## src/rtl/if_id_queue.sv

```systemverilog
// IF/ID decoupling queue: in-order circular buffer of {PC+4, instruction} pairs
// between fetch and decode; freezes fetch when full and drops everything on a taken branch.
module if_id_queue #(
  parameter int DEPTH = 2,
  parameter int WIDTH = 32
) (
  input  logic             clk,
  input  logic             rst,
  input  logic             if_valid,
  input  logic [WIDTH-1:0] pc_in,
  input  logic [WIDTH-1:0] instruction_in,
  input  logic             flush,
  input  logic             id_ready,
  output logic             if_stall,
  output logic             valid_out,
  output logic [WIDTH-1:0] pc_out,
  output logic [WIDTH-1:0] instruction_out
);

  localparam int AW = (DEPTH > 1) ? $clog2(DEPTH) : 1;
  localparam int CW = AW + 1;

  logic [WIDTH-1:0] pc_mem_q    [DEPTH];
  logic [WIDTH-1:0] instr_mem_q [DEPTH];

  logic [AW-1:0] head_q, head_d;
  logic [AW-1:0] tail_q, tail_d;
  logic [CW-1:0] count_q, count_d;

  logic full;
  logic empty;
  logic push;
  logic pop;

  assign full  = (count_q == CW'(DEPTH));
  assign empty = (count_q == '0);
  assign push  = if_valid & ~full & ~flush;
  assign pop   = ~empty & id_ready & ~flush;

  always_comb begin
    head_d  = head_q;
    tail_d  = tail_q;
    count_d = count_q;
    if (flush) begin
      head_d  = '0;
      tail_d  = '0;
      count_d = '0;
    end else begin
      if (push) tail_d = tail_q + AW'(1);
      if (pop)  head_d = head_q + AW'(1);
      unique case ({push, pop})
        2'b10:   count_d = count_q + CW'(1);
        2'b01:   count_d = count_q - CW'(1);
        default: count_d = count_q;
      endcase
    end
  end

  always_ff @(posedge clk) begin
    if (!rst) begin
      head_q  <= '0;
      tail_q  <= '0;
      count_q <= '0;
    end else begin
      head_q  <= head_d;
      tail_q  <= tail_d;
      count_q <= count_d;
    end
  end

  // Payload is never cleared; stale entries are hidden by the valid_out mask below.
  always_ff @(posedge clk) begin
    if (rst && push) begin
      pc_mem_q[tail_q]    <= pc_in;
      instr_mem_q[tail_q] <= instruction_in;
    end
  end

  assign if_stall        = full;
  assign valid_out       = ~empty;
  assign pc_out          = valid_out ? pc_mem_q[head_q]    : '0;
  assign instruction_out = valid_out ? instr_mem_q[head_q] : '0;

endmodule

```

## config.mk

```make
export PLATFORM = ihp-sg13g2
export DESIGN_NAME = if_id_queue
export DESIGN_NICKNAME = d
export VERILOG_FILES = /design/src/rtl/if_id_queue.sv
export SDC_FILE = /design/constraint.sdc
export NUM_CORES = 1
export LEC_CHECK = 0
export ABC_AREA = 1
export BUFFER_PORTS_ARGS = -buffer_cell sg13g2_buf_2
export CORE_MARGIN = 25
export CORE_UTILIZATION = 42
export DETAILED_ROUTE_END_ITERATION = 16
export GPL_TIMING_DRIVEN = 1
export PLACE_DENSITY_LB_ADDON = 0.3
export SETUP_SLACK_MARGIN = 0.15
export SLEW_MARGIN = 20
export SYNTH_ARGS = -nofsm -noshare
export SYNTH_HDL_FRONTEND = slang
export SYNTH_SLANG_ARGS = --single-unit
```

## constraint.sdc

```tcl
create_clock -name clk -period 1.18 [get_ports clk]
set_input_delay 0.177 -clock clk [delete_from_list [all_inputs] [get_ports clk]]
set_output_delay 0.177 -clock clk [all_outputs]
set_load 0.005 [all_outputs]
```

Word level (Yosys, flattened, before mapping)

Memory sizes are Yosys's and may differ from the RTL's. A register that Yosys moved wholly into a read port is not among the register bits.
Cells that the tools add are included.

$add $sub $neg: 4
Multipliers: 0
Divide/modulo/power cells: 0
$lt $le $gt $ge: 0
Equal/unequal tests: 3
Shifts and indexed selects: 0
Multiplexer cells: 9
Bitwise logic cells: 8
Reductions and logical operators: 4

Operators by type and width:

| kind                  | count |
|---|---|
| $mux W32              | 2 |
| $mux W1               | 6 |
| $and A1 B1 Y1         | 4 |
| $eq A2 B2 Y1 const B  | 2 |
| $not A1 Y1            | 4 |
| $pmux W2 S2           | 1 |
| $add A1 B1 Y1 const B | 2 |
| $add A2 B1 Y2 const B | 1 |
| $eq A2 B1 Y1 const B  | 1 |
| $logic_not A2 Y1      | 1 |
| $reduce_bool A2 Y1    | 1 |
| $reduce_or A2 Y1      | 1 |
| $sub A2 B1 Y2 const B | 1 |
| $logic_and A1 B1 Y1   | 1 |

Register bits: 4
Bits in latches: 0
RAM bits: 128
Memory bits (read-only): 0
Input bits: 69
Output and inout port bits: 66
Logic and storage cells: 33
Memories: 2

Memories:

| name        | depth | width | rd ports | clocked after memory_dff | wr ports | RTL line | text |
|---|---|---|---|---|---|---|---|
| instr_mem_q | 2     | 32    | 1        | 1                        | 1        | 24       | `logic [WIDTH-1:0] instr_mem_q [DEPTH];` |
| pc_mem_q    | 2     | 32    | 1        | 1                        | 1        | 23       | `logic [WIDTH-1:0] pc_mem_q [DEPTH];` |

Logic depth before layout (Yosys ltp)

Gate-level depths: netlist of run 1.

Word-level depth: 7
Mapped depth: 9
Depth with buffers taken out: 8

Worst setup path before layout of run 1

Ideal clock, no wire load.

Kind: register to register
Start: register count_q[1]
End: memory instr_mem_q[1][30]
Library setup time: 0.126 ns
Arrival: 0.776 ns
Data required time: 1.054 ns
Slack: 0.277 ns
Stages on the path, launching flop included: 10
Buffers on the path: 3
Clock period less this slack: 0.903 ns
Path through: dfrbpq_1 > inv_4 > nor2_2 > nor2_2 > nand3_1 > buf_4 > buf_16 > buf_16 > nand2_1 > o21ai_1

Cells in the longest elaborated chain, start to end: 7

RTL lines:

| item                          | RTL line | text |
|---|---|---|
| start, declared               | 28       | `logic [CW-1:0] count_q, count_d;` |
| start signal, assigned        | 67       | `count_q <= count_d;` |
| $eq A2 B2 Y1                  | 35       | `assign full = (count_q == CW'(DEPTH));` |
| via if_stall                  | 14       | `output logic if_stall,` |
| $not A1 Y1                    | 37       | `assign push = if_valid & ~full & ~flush;` |
| $and A1 B1 Y1 (2 in a row)    | 37       |  |
| $logic_and A1 B1 Y1           | 73       | `if (rst && push) begin` |
| $mux W1                       | 73       |  |
| $mux W1 (implied by the code) | 75       | `instr_mem_q[tail_q] <= instruction_in;` |
| end, declared                 | 24       |  |

The timed path passes the listed nets, and every way through them passes these cells.

Worst setup path in the final report of run 1

Start: register count_q[0]
End: output instruction_out[14]

Cells in the longest elaborated chain, start to end: 2

RTL lines:

| item             | RTL line | text |
|---|---|---|
| $logic_not A2 Y1 | 36       | `assign empty = (count_q == '0);` |
| $mux W32         | 82       | `assign instruction_out = valid_out ? instr_mem_q[head_q] : '0;` |
| end, declared    | 17       | `output logic [WIDTH-1:0] instruction_out` |

Every way passes these cells.

==> results of run 1 <==
-- cell type report --
cell class,instances,area [µm²],share of cell area
Tie cell,133,965,0.0499
Timing Repair Buffer,309,5950,0.308
Clock buffer,49,1500,0.0777
Inverter,139,786,0.0406
Clock inverter,5,27.2,0.00141
Sequential cell,133,6520,0.337
Multi-Input combinational cell,412,3590,0.186
-- state kept, by name, summed over array words and instances (netlist names), named ones only --
| name | count |
|---|---|
| pc_mem_q | 64 |
| head_q | 1 |
| count_q | 2 |
| instr_mem_q | 64 |
| tail_q | 1 |
-- power groups by stage --
stage | sequential, mW | combinational [mW] | clock, mW
global placement | 7.33 | 0.937 | 0
CTS | 7.31 | 1.36 | 5.70
detailed placement | 7.34 | 0.961 | 0
finish | 7.31 | 1.44 | 5.67
global route | 7.37 | 1.60 | 5.96
floorplan | 7.26 | 0.695 | 0
-- per-layer routing --
layer / share of wire / vias to the layer above / global-route usage / wire (µm)
Metal5: 0 / - / 0 / 0
Metal4: 0.0080 / 0 / 0 / 208
Metal3: 0.41 / 53 / 0.108 / 10700
Metal2: 0.58 / 2485 / 0.185 / 15100
Metal1: - / 3202 / - / -
-- worst min-delay path by stage --
| stage | endpoint | slack [ns] | startpoint | cells past startpoint |
|---|---|---|---|---|
| detailed placement | pc_mem_q[0][23]$_DFFE_PP_ | 0.28 | pc_mem_q[0][23]$_DFFE_PP_ | 2 |
| finish | instr_mem_q[0][29]$_DFFE_PP_ | 0.02 | instruction_in[29] | 3 |
| global route | instr_mem_q[1][12]$_DFFE_PP_ | 0.003 | instruction_in[12] | 3 |
| global placement | instr_mem_q[0][31]$_DFFE_PP_ | 0.28 | instr_mem_q[0][31]$_DFFE_PP_ | 2 |
| floorplan | instr_mem_q[0][0]$_DFFE_PP_ | 0.27 | instr_mem_q[0][0]$_DFFE_PP_ | 2 |
| CTS | pc_mem_q[1][10]$_DFFE_PP_ | 0.0001 | pc_in[10] | 3 |
-- cells in the final DEF, fill, tap and decap left out, types with 5 or more instances in the layout --
cell / netlist / layout
inv_1: 136 / 138
buf_1: 11 / 19
inv_4: 3 / 5
a21oi_2: 0 / 8
nand2_1: 135 / 126
nor2_2: 2 / 5
buf_16: 22 / 83
a21oi_1: 65 / 57
buf_8: 6 / 59
dfrbpq_1: 133 / 130
o21ai_1: 192 / 192
buf_2: 9 / 145
dlygate4sd3_1: 0 / 49
tiehi: 1 / 133
nand2_2: 1 / 10
nand3_1: 6 / 6
-- cell families after synthesis --
family / count (synthesis)
other: 1
DFF: 133
and+or+nand+nor: 153
AOI/OAI and AO/OA: 257
xor gates and xnor gates: 2
buffers and inverters: 190
-- worst min-delay path, cell delays in order --
cell and delay (ns):
buf_2 0.06, inv_1 0.05, o21ai_1 0.07
-- stage by stage --
step	setup WS [ns]	utilization	total power, mW
global placement	0.0719	0.495	8.27
detailed placement	0.0242	0.495	8.30
finish	-0.111	0.687	14.4
CTS	-0.101	0.677	14.4
global route	-0.202	0.687	14.9
floorplan	0.277	-	7.96
-- timing repair --
item                                    4_1_cts  5_1_grt
gates cloned                                  0        0
pin swaps                                    50       26
endpoints found under the setup margin      170      196
hold endpoints to repair                     79        3
resized for setup                           236       30
hold buffers                                 47        2
setup buffers                                31        6
==> results.ini, run 1 <==
[setup_path]
cp.arrival_ns=1.11
rr_worst_depth=12
worst-path-buf-inv=4
worst-path-max-fanout=7
cpPeakStageDelay_ns=0.18
cp_num_cells=7
critPathTopFamily=buffers and inverters
crit_chain=nor2_2 -> inv_4 -> buf_16 -> buf_2 -> o21ai_1 -> a21oi_2 -> buf_2
r2r_slack_ns=-0.05
endpoint_kind=output port
crit_top_cell=buf_2
cp_slowest_cell=dfrbpq_2
timing.rr.end=pc_mem_q[1][30]$_DFFE_PP_
worst_ep_required_time_ns=1.00
worstSetupPathType=reg -> out
r2r_start=count_q[1]$_SDFFE_PP0P_
endpoint=instruction_out[14]
crit_path_start_kind=flip-flop
critPathLaunch=count_q[0]$_SDFFE_PP0P_

[pwr]
seqPwrFrac=0.507
vdd.ir_drop.worst_uv=34700
clkPwrFrac=0.393
combPwrFrac=0.100
switching_share=0.177
switchingPower_mw=2.55
leakagePower_nw=770
power_density_mw_per_mm2=746
intPower_mw=11.9

[route]
routed_wirelength_mm=26.0
antenna_left=0
drt_pass1_iterations=6
vias=5740
wl_per_cell_um=22.0
drtIter0Drc=268
drc=0
vias_per_cell=4.86

[yosys]
yosys.area_share.simple=0.0944
yosysWarningCount=1
yosysMostFrequentCell=o21ai_1
synth_seq_cells=133
synthCells=736
synth_compound_area_frac=0.192
synth_cell_type_count=21
synth_top_cell_area_share=0.536
yosysSeqAreaShare=0.536
avgSynthCellArea_um2=16.5
yosys-top-cells-count=192 x o21ai_1, 136 x inv_1, 135 x nand2_1
synth_comb_area_leader=compound AO/OA/AOI/OAI gates
synthMuxAreaShare=0
synthTopCellsByArea=dfrbpq_1 54%, o21ai_1 14%, buf_16 8.2%, nand2_1 8.1%, inv_1 6.1%
synth.cell_area_mm2=0.0121
post_synth_xor_area_fraction=0.00239
yosys_most_used_dff=dfrbpq_1
yosysTopAreaCell=dfrbpq_1

[place]
place_area_mm2=0.0139
port_buffers=134
hpwlAfterDp_mm=17.8
gp_congestion=0.528
dp_cells=1040

[global_route]
groute.usage.overall=0.0712
grt_max_degree=17
grt_pass1_wl_mm=39.7
grt_overflow=0
antenna_found_initial=0
grt_pass1_vias=5931

[floorplan]
rows=44
die_area_mm2=0.0484
core_area_mm2=0.0282
n_tap_cell=0
die-width_um=220
die_h_um=220
start_util=0.431
ioPinCount=135

[outcome]
status=finished with violations
failed_checks=max-fanout violations, negative setup slack

[min_path]
hold_class=in -> reg

[final_layout]
drive_gt1_frac=0.274
areaGrowthSynthToFinish_pct=59.3
final_cells=1180
nets=1246
antennaDiodeCount=0
fin_area_mm2=0.0193
nFillCells=1245

[timing]
maxSlewViolCount=0
hold_ws_ns=0.0202
tightest_slew_ns=0.174
setup_tns_ns=-5.63
fin_skew_ns=0.00405
final-setup-viol-count=125
finalHoldViolCount=0
period_needed_ns=1.29
fin_crit_sh=1.09
slew_headroom=0.930
fmax_ghz=0.774
setup_slack_ns=-0.111
rsz0062_at_grt=yes
drv_fanout=1

[cts]
numCtsBuffers=49
cts_max_level=5
clkSinkCount=133
clock_latency_ns=0.36
cts_tree=done
cts_buffer_depth=3
clockRootBuffer=buf_8
cts.clk_slew.worst_paths_ns=0.02

[run]
cap_violations=0

Note: power is estimated with default switching activity, not from simulation.
==> run 2: changes to the inputs <==
Settings changed: ABC_AREA 1 to 0.
==> run 2 against run 1 <==
  * The run still ends with max-fanout violations, negative setup slack unresolved
  * Power grew 2.4%
  * Largest cell class unchanged
  * Via count shrank 15%
  * Sequential cell count did not move
  * Clock power barely moved
  * Routed wire length fell by 4.9%
  * Combinational power rose by 6%
  * Non-clock buffer count shrank 13
  * Final cell count down 18%
==> results.ini, run 2 <==
[final_layout]
multi_input_area_mm2=0.00450  ; was 0.00359 mm²
layout_common_cells=141 x buf_2, 133 x tiehi, 130 x dfrbpq_1  ; was 192 x o21ai_1, 145 x buf_2, 138 x inv_1
nFillCells=1099  ; was 1245
register_area_mm2=0.00652  ; unchanged
areaGrowthSynthToFinish_pct=63.7  ; was 59.3%
antennaDiodeCount=0  ; unchanged
nets=1029  ; was 1246
fin_area_mm2=0.0187  ; was 0.0193 mm²
reg_top3=instr_mem_q (64), pc_mem_q (64), count_q (2)  ; unchanged
drive_gt1_frac=0.343  ; was 0.274
final_common_cell=buf_2  ; was o21ai_1

[timing]
finalHoldViolCount=0  ; unchanged
fin_crit_sh=1.11  ; was 1.09
maxSlewViolCount=0  ; unchanged
period_needed_ns=1.31  ; was 1.29 ns
tightest_slew_ns=0.176  ; was 0.174 ns
fin_skew_ns=0.00629  ; was 0.00405 ns
final-setup-viol-count=90  ; was 125
drv_fanout=1  ; unchanged
fmax_ghz=0.766  ; was 0.774 GHz
rsz0062_at_grt=yes  ; unchanged
setup_tns_ns=-3.79  ; was -5.63 ns
setup_slack_ns=-0.125  ; was -0.111 ns
slew_headroom=0.930  ; about the same

[yosys]
yosys_most_used_dff=dfrbpq_1  ; unchanged
synth_comb_area_leader=multiplexers  ; was compound AO/OA/AOI/OAI gates
synth_top_cell_area_share=0.571  ; was 0.536
yosysWarningCount=1  ; unchanged
yosys.area_share.simple=0.106  ; was 0.0944
synth_seq_cells=133  ; unchanged
synthCells=519  ; was 736
yosysTopAreaCell=dfrbpq_1  ; unchanged
post_synth_xor_area_fraction=0.00127  ; was 0.00239
synth_compound_area_frac=0.0568  ; was 0.192
yosys-top-cells-count=133 x dfrbpq_1, 129 x mux2_1, 68 x a21oi_1  ; was 192 x o21ai_1, 136 x inv_1, 135 x nand2_1
yosysMostFrequentCell=dfrbpq_1  ; was o21ai_1
avgSynthCellArea_um2=22.0  ; was 16.5 µm²
yosysSeqAreaShare=0.571  ; was 0.536
synthTopCellsByArea=dfrbpq_1 57%, mux2_1 21%, a21oi_1 5.4%, nand2b_1 5.3%, nand2_1 4.1%  ; was dfrbpq_1 54%, o21ai_1 14%, buf_16 8.2%, nand2_1 8.1%, inv_1 6.1%
synthMuxAreaShare=0.205  ; was 0
synth.cell_area_mm2=0.0114  ; was 0.0121 mm²
synth_cell_type_count=24  ; was 21

[setup_path]
r2r_slack_ns=-0.03  ; was -0.05 ns
rr_worst_depth=9  ; was 12
cp.arrival_ns=1.13  ; was 1.11 ns
crit_path_start_kind=flip-flop  ; unchanged
worstSetupPathType=reg -> out  ; unchanged
endpoint_kind=output port  ; unchanged
worst-path-max-fanout=8  ; was 7
endpoint=pc_out[28]  ; was instruction_out[14]
r2r_start=count_q[0]$_SDFFE_PP0P_  ; was count_q[1]$_SDFFE_PP0P_
worst_ep_required_time_ns=1.00  ; about the same
timing.rr.end=pc_mem_q[0][14]$_DFFE_PP_  ; was pc_mem_q[1][30]$_DFFE_PP_

[route]
routed_wirelength_mm=24.7  ; was 26.0 mm
vias_per_cell=5.09  ; was 4.86
vias=4902  ; was 5740
drc=0  ; unchanged
drt_pass1_iterations=4  ; was 6
wl_per_cell_um=25.7  ; was 22.0 µm
drtIter0Drc=169  ; was 268
antenna_left=0  ; unchanged

[place]
port_buffers=134  ; unchanged
hpwlAfterDp_mm=17.3  ; was 17.8 mm
place_area_mm2=0.0137  ; was 0.0139 mm²
gp_congestion=0.556  ; was 0.528

[floorplan]
rows=43  ; was 44
core_area_mm2=0.0267  ; was 0.0282 mm²
die_area_mm2=0.0461  ; was 0.0484 mm²
n_tap_cell=0  ; unchanged
start_util=0.427  ; was 0.431
die_h_um=215  ; was 220 µm
ioPinCount=135  ; unchanged
die-width_um=215  ; was 220 µm

[cts]
cts_buffer_depth=3  ; unchanged
clock_latency_ns=0.37  ; was 0.36 ns
clkSinkCount=133  ; unchanged
cts.clk_slew.worst_paths_ns=0.02  ; about the same
numCtsBuffers=49  ; unchanged
clockRootBuffer=buf_8  ; unchanged
cts_max_level=5  ; unchanged
cts_tree=done  ; unchanged

[outcome]
failed_checks=max-fanout violations, negative setup slack  ; unchanged
status=finished with violations  ; unchanged

[global_route]
grt_pass1_vias=5426  ; was 5931
antenna_found_initial=0  ; unchanged
groute.usage.overall=0.0705  ; was 0.0712
grt_overflow=0  ; unchanged
grt_pass1_wl_mm=37.0  ; was 39.7 mm
grt_max_degree=17  ; unchanged

[pwr]
vdd.ir_drop.worst_uv=18500  ; was 34700 µV
leakagePower_nw=722  ; was 770 nW
power_density_mw_per_mm2=792  ; was 746 mW/mm²

[run]
cap_violations=0  ; unchanged

[min_path]
hold_class=in -> reg  ; unchanged

-- run 2: cell count changes after synthesis, sizes merged, moves of 5 or more --
cell | previous run | this run
buf | 51 | 38
inv | 139 | 3
mux2 | 0 | 129
nand2 | 136 | 64
nand2b | 1 | 68
nand3 | 6 | 1
o21ai | 192 | 2
-- run 2: cell families (layout without fill, tap and decap cells) --
logic type,after synthesis,in the layout
DFF,133,133
xor gates and xnor gates,1,1
buffers and inverters,41,353
muxes,129,129
other,1,133
AOI/OAI and AO/OA,71,71
and+or+nand+nor,143,143
-- run 2: per-layer routing --
metal   vias to the layer above  global-route usage  wire (µm)
Metal1                     2637                   -          -
Metal2                     2222               0.182      14400
Metal3                       43               0.108      10100
Metal4                        0                   0        224
Metal5                        -                   0          0
-- run 2: timing repair --
action | 4_1_cts | 5_1_grt
resized for setup | 195 | 45
endpoints found under the setup margin | 174 | 194
pin swaps | 47 | 13
endpoints found under the hold margin | 70 | 12
setup buffers | 26 | 9
hold buffers | 44 | 8
-- run 2: report_power, final --
part	total (mW)	internal, mW	switching (mW)
Combinational	1.53	0.982	0.548
Sequential	7.56	7.25	0.317
Clock	5.68	4.02	1.66
-- run 2: cell type report --
| class | count | share of cell area |
|---|---|---|
| Clock buffer | 49 | 0.0806 |
| Inverter | 3 | 0.00185 |
| Multi-Input combinational cell | 344 | 0.241 |
| Sequential cell | 133 | 0.349 |
| Tie cell | 133 | 0.0517 |
| Timing Repair Buffer | 296 | 0.274 |
| Clock inverter | 5 | 0.00146 |
-- run 2: per-stage QoR --
stage | worst slack [ns] | instances | utilization | hold slack (ns) | power, mW
global placement | 0.0172 | 822 | 0.514 | 0.308 | 8.66
global route | -0.208 | 963 | 0.699 | 0.000568 | 15.3
finish | -0.125 | 963 | 0.699 | 0.0213 | 14.8
detailed placement | 0.00151 | 822 | 0.514 | 0.310 | 8.72
CTS | -0.111 | 946 | 0.674 | 0.0000809 | 14.7
floorplan | 0.172 | 651 | - | 0.288 | 8.28
-- run 2: worst min-delay path by stage --
stage / startpoint / end / slack [ns] / depth (start not counted)
finish: instruction_in[27] / instr_mem_q[0][27]$_DFFE_PP_ / 0.02 / 2
global route: instruction_in[21] / instr_mem_q[1][21]$_DFFE_PP_ / 0.0006 / 2
CTS: pc_in[13] / pc_mem_q[0][13]$_DFFE_PP_ / 0.00008 / 2
detailed placement: instr_mem_q[1][24]$_DFFE_PP_ / instr_mem_q[1][24]$_DFFE_PP_ / 0.31 / 1
global placement: pc_mem_q[0][15]$_DFFE_PP_ / pc_mem_q[0][15]$_DFFE_PP_ / 0.31 / 1
floorplan: rst / count_q[0]$_SDFFE_PP0P_ / 0.29 / 2
-- run 2: critical path, stage by stage (launching register included) --
cell,delay [ns]
dfrbpq_2,0.21
buf_8,0.11
buf_16,0.09
buf_16,0.07
nand2b_1,0.09
a21oi_1,0.10
buf_2,0.10
